[src/rtl/regfile_wb_arbiter.sv]
// regfile_wb_arbiter: round-robin write-back arbiter with destination scoreboard
// Ports:
//   clk, rst_n                  clock, asynchronous active-low reset
//   req_valid/req_ready         per-requester write-back handshake (0 ALU, 1 LSU, 2 MDU)
//   req_rd/req_data             packed per-requester destination and data, requester i in slice i
//   rf_we/rf_rd_addr/rf_wd      registered register-file write port, one cycle after acceptance
//   iss_valid/iss_rd/iss_ready  issue-time destination reservation, blocked on WAW
//   rs1_addr/rs2_addr/stall     RAW hazard detection for the instruction in decode
//   rs1_byp/rs2_byp/byp_data    forwarding of the write in flight, only with WB_BYPASS_EN defined
module regfile_wb_arbiter #(
  parameter int XLEN = 32,
  parameter int NREQ = 3
) (
  input  logic                 clk,
  input  logic                 rst_n,
  input  logic [NREQ-1:0]      req_valid,
  output logic [NREQ-1:0]      req_ready,
  input  logic [5*NREQ-1:0]    req_rd,
  input  logic [XLEN*NREQ-1:0] req_data,
  output logic                 rf_we,
  output logic [4:0]           rf_rd_addr,
  output logic [XLEN-1:0]      rf_wd,
  input  logic                 iss_valid,
  input  logic [4:0]           iss_rd,
  output logic                 iss_ready,
  input  logic [4:0]           rs1_addr,
  input  logic [4:0]           rs2_addr,
  output logic                 stall
`ifdef WB_BYPASS_EN
  ,
  output logic                 rs1_byp,
  output logic                 rs2_byp,
  output logic [XLEN-1:0]      byp_data
`endif
);
  localparam int LGW = $clog2(NREQ);
  logic [31:0]     pending_q, pending_d;
  logic [LGW-1:0]  last_grant_q, last_grant_d, idx;
  logic            rf_we_q, rf_we_d;
  logic [4:0]      rf_rd_addr_q, rf_rd_addr_d, sel_rd;
  logic [XLEN-1:0] rf_wd_q, rf_wd_d, sel_data;
  logic [NREQ-1:0] gnt;
  logic            hs, haz1, haz2;
  // First valid requester at or after last_grant+1 wins; grants are suppressed during reset.
  always_comb begin
    gnt = '0;
    idx = '0;
    last_grant_d = last_grant_q;
    sel_rd = '0;
    sel_data = '0;
    for (int k = 0; k < NREQ; k++) begin
      idx = LGW'((int'(last_grant_q) + 1 + k) % NREQ);
      if (gnt == '0 && req_valid[idx] && rst_n) begin
        gnt[idx] = 1'b1;
        last_grant_d = idx;
        sel_rd = req_rd[5*idx +: 5];
        sel_data = req_data[XLEN*idx +: XLEN];
      end
    end
  end
  assign req_ready = gnt;
  assign hs = |gnt;
  assign iss_ready = rst_n && (iss_rd == 5'd0 || !pending_q[iss_rd]);
  // Set is applied after the clear so a same-edge issue keeps the register reserved.
  always_comb begin
    pending_d = pending_q;
    if (rf_we_q) pending_d[rf_rd_addr_q] = 1'b0;
    if (iss_valid && iss_ready && iss_rd != 5'd0) pending_d[iss_rd] = 1'b1;
    pending_d[0] = 1'b0;
    rf_we_d = hs && sel_rd != 5'd0;
    rf_rd_addr_d = hs ? sel_rd : rf_rd_addr_q;
    rf_wd_d = hs ? sel_data : rf_wd_q;
  end
  always_ff @(posedge clk or negedge rst_n) begin
    if (!rst_n) begin
      pending_q <= '0;
      last_grant_q <= LGW'(NREQ - 1);
      rf_we_q <= 1'b0;
      rf_rd_addr_q <= '0;
      rf_wd_q <= '0;
    end else begin
      pending_q <= pending_d;
      last_grant_q <= last_grant_d;
      rf_we_q <= rf_we_d;
      rf_rd_addr_q <= rf_rd_addr_d;
      rf_wd_q <= rf_wd_d;
    end
  end
  assign rf_we = rf_we_q;
  assign rf_rd_addr = rf_rd_addr_q;
  assign rf_wd = rf_wd_q;
  assign haz1 = rs1_addr != 5'd0 && pending_q[rs1_addr];
  assign haz2 = rs2_addr != 5'd0 && pending_q[rs2_addr];
`ifdef WB_BYPASS_EN
  // An operand being written this cycle is forwarded instead of stalling.
  assign rs1_byp = rf_we_q && rs1_addr == rf_rd_addr_q && rs1_addr != 5'd0;
  assign rs2_byp = rf_we_q && rs2_addr == rf_rd_addr_q && rs2_addr != 5'd0;
  assign byp_data = rf_wd_q;
  assign stall = (haz1 && !rs1_byp) || (haz2 && !rs2_byp);
`else
  assign stall = haz1 || haz2;
`endif
endmodule

[config.mk]
export PLATFORM = asap7
export DESIGN_NAME = regfile_wb_arbiter
export DESIGN_NICKNAME = d
export VERILOG_FILES = /design/src/rtl/regfile_wb_arbiter.sv
export SDC_FILE = /design/constraint.sdc
export NUM_CORES = 1
export LEC_CHECK = 0
export ABC_AREA = 1
export BUFFER_PORTS_ARGS = -buffer_cell BUFx4_ASAP7_75t_R
export CAP_MARGIN = 10
export CORE_ASPECT_RATIO = 0.9
export CORE_MARGIN = 2.5
export CORE_UTILIZATION = 50
export CORNER = BC
export CTS_CLUSTER_SIZE = 40
export DETAILED_ROUTE_END_ITERATION = 10
export GPL_TIMING_DRIVEN = 0
export PLACE_DENSITY_LB_ADDON = 0.12
export SYNTH_ARGS = -nofsm -noshare
export SYNTH_HDL_FRONTEND = slang
export SYNTH_SLANG_ARGS = --single-unit
export TNS_END_PERCENT = 30
[constraint.sdc]
# times in ps, capacitances in fF
create_clock -name clk -period 260 [get_ports clk]
set_clock_uncertainty 5 [all_clocks]
set_input_delay 52 -clock clk [delete_from_list [all_inputs] [get_ports clk]]
set_output_delay 52 -clock clk [all_outputs]
set_load 1 [all_outputs]
==> impl_results.md, run 1 <==
- Status: complete, but fails checks
- Failing checks: hold timing, setup timing
- Hold Crit Class: input pin to async pin
- NumNets Final: approximately 1500
- Floorplan row count: 53
- Cells after Synth: 1100
- XOR/XNOR Fraction of Synth Area: 0.00265
- Crit path top cell by count: BUFx6f
- Register area share after synthesis: 0.222
- GPL Wtd Cong: ~0.6
- Yosys cell types: 32
- Post-synth top area share: 0.222
- Ys Warns: 1
- Simple-gate area share of the yosys netlist: 0.334
- Seq pwr share: 0.194
- Power, Total: roughly 0.0047 W
- Mapped cell area: about 120 um^2
- Pin count of the biggest net entering global routing: 76
- Main combinational cell family by area after synthesis: compound AO/OA/AOI/OAI gates
- Sw Share: 0.491
- Synth area leader: DFFASRHQNx1
- DIE WIDTH: between 20 and 25 um
- Die H: 19.8 um
- Hold_buf cts: 0
- Hold slack: -4.48 ps
- I/O pin total: 175
- CORE AREA: 234 um^2
- Worst Path Required: between 200 and 250 ps
- Critical path class: register to primary output
- Worst Slack Setup Final: -59.1 ps
- Die footprint: 423 um^2
- Post-synthesis sequential element count: 71
- Period minus WS final: ~320 ps
- Via count: 11200
- CTS tree: done
- Max-slew headroom: 0.603
- Root Buffer: BUFx4
- Clock Path Buffers: 2
- Final core utilization: 0.645
- Layout area overhead: 24.8%
- CP max stage delay: 45 ps
- Worst VDD drop: 0.0114 V
- CP arrival: approximately 260 ps
- Initial core utilization: 0.517
- Final Hold Viols: 3
- Cell breakdown of the critical path: BUFx6f, XOR2x2, NOR2x2, OAI21x1, BUFx6f, NAND2x2, NOR2x2, BUFx6f, AO21x1, BUFx4f
- Vias in the first global route: roughly 10000
- Syn avg cell area: around 0.11 um^2
- TritonRoute pass-1 iters: 4
- Slowest stage cell, crit path: DFFASRHQNx1
- Combinational share of power: 0.739
- Clk pwr share: 0.067
- Clock sink count: between 70 and 80
- Max Cap Viol: 0
- Critical Path End Type: primary output
- DRT iter0 DRCs: ~300
- Tcrit/Tclk final: 1.23
- Fmax: 3130 MHz
- Vias per inst: about 7.5
- Total Routing Usage GR: 0.107
- Compound-Gate Fraction of Synth Area: 0.350
- TritonCTS Buffers: 9
- Final setup fails: 4
- Layout Cells excl Fill: 1493
- DRC viols: 0
- Post-synthesis adder-cell area fraction: 0
- Drt wl/cell: between 2 and 3 um
- Remaining antenna violation count: 0
- Power Dens Cells: 31200 nW/um^2
- Final wirelength: ~4000 um
- Worst-Skew Late Latency: between 50 and 60 ps
- Startpoint types: register
- Clock-pin transition on the worst setup and hold timing paths: 23 ps
- Post-DP HPWL: 3010 um
- Psw: roughly 0.0023 W
- First-pass GRT wire length: 5690 um
- Slew Limit Fails: 0
- RSZ-0062 raised after global routing: yes
- H-tree levels: 3
- Worst-Margin Slew: about 130 ps
- Crit path max fanout: 6
- Placed insts: 1444
- Internal power: ~0.0024 W
- I/O Buffers: 168
- Share of cells above drive strength 1: 0.288
- Leak pwr: 85.9 nW
- GRT Residual Overflow: 0
- Synth area leaders: DFFASRHQNx1, AO21x1, NAND2x1
- Inserted Diodes: 0
-- power groups by stage --
stage	registers (W)	logic, W	clock network (W)
after detailed placement	0.000930	0.00326	0
after floorplan	0.000882	0.00259	0
final	0.000914	0.00348	0.000318
after global placement	0.000927	0.00323	0
after global routing	0.000923	0.00362	0.000331
after CTS	0.000909	0.00337	0.000318
-- layout make-up --
type	instances	area (um^2)
clock inverter	6	1.02
buffer	70	6.47
fill	1453	83.0
clock buffer	10	1.15
tap	106	3.09
multi-input combinational	844	83.5
tie	71	3.11
sequential	71	26.9
inverter	110	5.09
timing repair buffer	205	20.7
-- cells by family after synthesis --
kind of cell	count (synthesis)
compound gates	396
buf+inv	184
simple gates	446
flops	71
xor+xnor	2
other cells	1
-- repair_timing --
action	4_1_cts	5_1_grt
setup buffers	19	16
hold endpoints to repair	0	3
pin swaps	11	16
gates cloned	0	2
gates resized for setup	28	33
endpoints found under the setup margin	42	42
-- cells in the final DEF (no fill, tap or decap), types with 10 or more instances in the layout --
cell type,netlist,layout
TIEHIx1,1,71
OR4x1,25,25
AOI221x1,10,10
NAND3x1,10,10
BUFx6f,7,19
AO22x1,12,12
INVx1,106,96
AND3x1,42,42
AND2x2,70,69
NAND2x1,168,166
AO21x1,198,198
INVx2,4,10
AO221x1,21,21
AOI21x1,58,58
DFFASRHQNx1,71,71
BUFx2,59,42
BUFx3,6,43
NOR2x1,124,121
OAI21x1,71,71
BUFx4,0,171
OA21x2,11,11
-- registers in the layout (all words and copies together) (netlist names) --
signal	cells
rf_we	1
rf_wd	32
pending_q	31
last_grant_q	2
rf_rd_addr	5
-- path summary, 6_finish.rpt --
| kind | cells after the start | start | slack [ps] | endpoint |
|---|---|---|---|---|
| worst max-delay path | 10 | last_grant_q[1]$_DFFE_PN1P_ | -59 | req_ready[0] |
| worst max register to register | 12 | last_grant_q[1]$_DFFE_PN1P_ | 0.08 | rf_wd[16]$_DFFE_PN0P_ |
| min in group clk | 3 | iss_valid | 20 | pending_q[4]$_DFF_PN0_ |
| worst min-delay path | 1 | rst_n | -4 | rf_wd[20]$_DFFE_PN0P_ |
| max in group asynchronous | 1 | rst_n | 189 | last_grant_q[1]$_DFFE_PN1P_ |
| worst min register to register | 1 | rf_wd[21]$_DFFE_PN0P_ | 33 | rf_wd[21]$_DFFE_PN0P_ |
-- stage by stage --
stage	worst slack, ps	TNS (ps)	cell area (um^2)
after floorplan	-1.88	-3.16	124
after global placement	-76.6	-2247	145
after detailed placement	-81.2	-2584	145
after CTS	-64.9	-217	149
after global routing	-67.4	-282	151
final	-59.1	-175	151
-- synthesized netlist by cell type (all sizes together) --
master / n
AND2: 70
AND3: 42
AO21: 198
AO22: 12
AO221: 21
AO31: 1
AO32: 2
AOI21: 58
AOI22: 3
AOI221: 10
BUF: 74
DFFASRHQN: 71
INV: 110
NAND2: 170
NAND3: 10
NOR2: 126
NOR3: 2
OA21: 11
OA22: 1
OAI21: 71
OAI22: 8
OR3: 1
OR4: 25
TIEHI: 1
XNOR2: 1
XOR2: 1
-- worst max-delay path: cells and delay by family (launching register included) --
family	cells	cell delay, ps
xor+xnor	1	33
buf+inv	4	66
simple gates	3	36
compound gates	2	27
flops	1	45
-- metal layers --
layer,up-vias,global-route usage,routed length (um)
M1,4203,-,-
M3,931,0.180,1590
M7,-,0,0
M5,0,0.0424,231
M2,5958,0.249,1400
M6,0,0,0
M4,118,0.0564,676
Note: power is estimated with default switching activity, not from simulation.
==> inputs of run 2 (changes only) <==
SETUP_SLACK_MARGIN = 2.0   (was default)
==> impl_results.md, run 2 (synthesized netlist as in run 1, its figures left out) <==
- Layout Cells excl Fill: 1501 (was 1493)
- Total Routing Usage GR: 0.108 (was 0.107)
- H-tree levels: 3 (unchanged)
- DRT iter0 DRCs: 246 (was 302)
- Period minus WS final: 320 ps (was 319 ps)
- CP arrival: 263 ps (was 262 ps)
- TritonRoute pass-1 iters: 4 (unchanged)
- Critical Path End Type: primary output (unchanged)
- Power, Total: 0.00475 W (was 0.00471 W)
- RSZ-0062 raised after global routing: yes (unchanged)
- GPL Wtd Cong: 0.602 (unchanged)
- Final Hold Viols: 2 (was 3)
- Initial core utilization: 0.517 (unchanged)
- NumNets Final: 1522 (was 1514)
- Hold Crit Class: input pin to async pin (unchanged)
- Final setup fails: 10 (was 4)
- Tcrit/Tclk final: 1.23 (about the same)
- Floorplan row count: 53 (unchanged)
- Final core utilization: 0.649 (was 0.645)
- Pin count of the biggest net entering global routing: 74 (was 76)
- Hold slack: -2.58 ps (was -4.48 ps)
- TritonCTS Buffers: 9 (unchanged)
- Placed insts: 1444 (unchanged)
- Critical path class: register to primary output (unchanged)
- Fin area: 152 um^2 (was 151 um^2)
- Inserted Diodes: 0 (unchanged)
- Commonest non-fill, non-tap cell in the layout: AO21x1 (unchanged)
- Via count: 11300 (was 11200)
- Root Buffer: BUFx4 (unchanged)
- Fmax: 3120 MHz (was 3130 MHz)
- Worst-Skew Late Latency: 52 ps (was 51 ps)
- I/O pin total: 175 (unchanged)
- CTS tree: done (unchanged)
- Seq. cell area: 26.9 um^2 (unchanged)
- M2 usage: 0.250 (was 0.249)
- Crit path max fanout: 6 (unchanged)
- Status: complete, but fails checks (unchanged)
- Clock-pin transition on the worst setup and hold timing paths: 23 ps (about the same)
- GRT Residual Overflow: 0 (unchanged)
- First-pass GRT wire length: 5720 um (was 5690 um)
- I/O Buffers: 168 (unchanged)
- Hold_buf cts: 1 (was 0)
- Worst Slack Setup Final: -60.3 ps (was -59.1 ps)
- Failing checks: hold timing, setup timing (unchanged)
- Max Cap Viol: 0 (unchanged)
- Clock Path Buffers: 2 (unchanged)
- Layout area overhead: 25.4% (was 24.8%)
- Startpoint types: register (unchanged)
- Slew Limit Fails: 0 (unchanged)
- Share of cells above drive strength 1: 0.293 (was 0.288)
- DRC viols: 0 (unchanged)
- Commonest cells after routing, fill and taps aside: AO21x1, BUFx4, NAND2x1, NOR2x1, INVx1 (unchanged)
- Final setup TNS: -182 ps (was -175 ps)
- Leak pwr: 86.6 nW (was 85.9 nW)
- Die H: 19.8 um (unchanged)
- M4 Use GR: 0.0586 (was 0.0564)
- DIE WIDTH: 21.4 um (unchanged)
- GR Util M3: 0.181 (was 0.180)
- Die footprint: 423 um^2 (unchanged)
- GR peak layer: M2 (unchanged)
- Max-slew headroom: 0.584 (was 0.603)
- Worst Path Required: 203 ps (about the same)
- CORE AREA: 234 um^2 (unchanged)
- Clock sink count: 71 (unchanged)
- Power Dens Cells: 31300 nW/um^2 (was 31200 nW/um^2)
- # fillers: 1448 (was 1453)
- Drt wl/cell: 2.62 um (was 2.61 um)
- Post-DP HPWL: 3010 um (unchanged)
- Area of the multi-input gates: 83.6 um^2 (was 83.5 um^2)
- Post-DP Area: 145 um^2 (unchanged)
- Vias in the first global route: 10100 (was 9987)
- Worst-Margin Slew: 133 ps (was 127 ps)
- Worst VDD drop: 0.0114 V (about the same)
- Max FFs per register: 32 (unchanged)
- Vias per inst: 7.52 (was 7.51)
- Remaining antenna violation count: 0 (unchanged)
- Final wirelength: 3930 um (was 3900 um)
run 2: cell count changes in the layout (fill, tap and decap cells not counted):
cell / previous run / this run
INVx1: 96 / 95
INVx2: 10 / 11
BUFx2: 42 / 41
BUFx3: 43 / 52
NAND2x1: 166 / 165
NAND2x2: 4 / 5
run 2: power by group:
part,switching (W),internal (W),leakage (nW)
Combinational,0.00192,0.00160,77.0
Sequential,0.000213,0.000695,8.22
Clock,0.000189,0.000128,1.39
run 2: per-stage QoR:
| step | hold WS, ps | setup slack [ps] |
|---|---|---|
| floorplan | 21.2 | -1.88 |
| global placement | 33.0 | -76.6 |
| detailed placement | 33.1 | -81.2 |
| CTS | 0.544 | -64.8 |
| global route | -1.27 | -67.7 |
| finish | -2.58 | -60.3 |
run 2: final timing paths:
kind                                                to  cells after the start                        start  slack [ps]
max                                       req_ready[0]                     10  last_grant_q[1]$_DFFE_PN1P_         -60
max reg2reg                      rf_wd[16]$_DFFE_PN0P_                     12  last_grant_q[1]$_DFFE_PN1P_          -2
min in group clk                pending_q[4]$_DFF_PN0_                      3                    iss_valid          19
min reg2reg                      rf_wd[21]$_DFFE_PN0P_                      1        rf_wd[21]$_DFFE_PN0P_          33
max in group asynchronous  last_grant_q[1]$_DFFE_PN1P_                      1                        rst_n         193
min                              rf_wd[27]$_DFFE_PN0P_                      1                        rst_n          -3
run 2: final cells by class:
class | count | share of cell area
Tie cell | 71 | 0.0204
Sequential cell | 71 | 0.177
Tap cell | 106 | 0.0204
Timing Repair Buffer | 213 | 0.141
Inverter | 110 | 0.0336
Multi-Input combinational cell | 844 | 0.550
Clock inverter | 6 | 0.00672
Clock buffer | 10 | 0.00758
Buffer | 70 | 0.0428
run 2: metal layers:
metal | wire [um] | part of all wire | vias up
M1 | - | - | 4219
M2 | 1400 | 0.36 | 5915
M3 | 1600 | 0.41 | 1022
M4 | 700 | 0.18 | 126
M5 | 234 | 0.060 | 0
M6 | 0 | 0 | 0
M7 | 0 | 0 | -
run 2: what timing repair did:
item                                    CTS  global route
hold endpoints to repair                  3             1
gates resized for setup                  33            32
pin swaps                                14            13
gates cloned                              0             2
endpoints found under the setup margin   42            38
setup buffers                            29            13
run 2: worst max-delay path, stage by stage, from the launching register on:
cell and delay (ps):
DFFASRHQNx1 45, BUFx6f 18, XOR2x2 32, NOR2x2 10, OAI21x1 11, BUFx6f 17
NAND2x2 8, NOR2x2 17, BUFx6f 17, AO21x1 16, BUFx4f 14
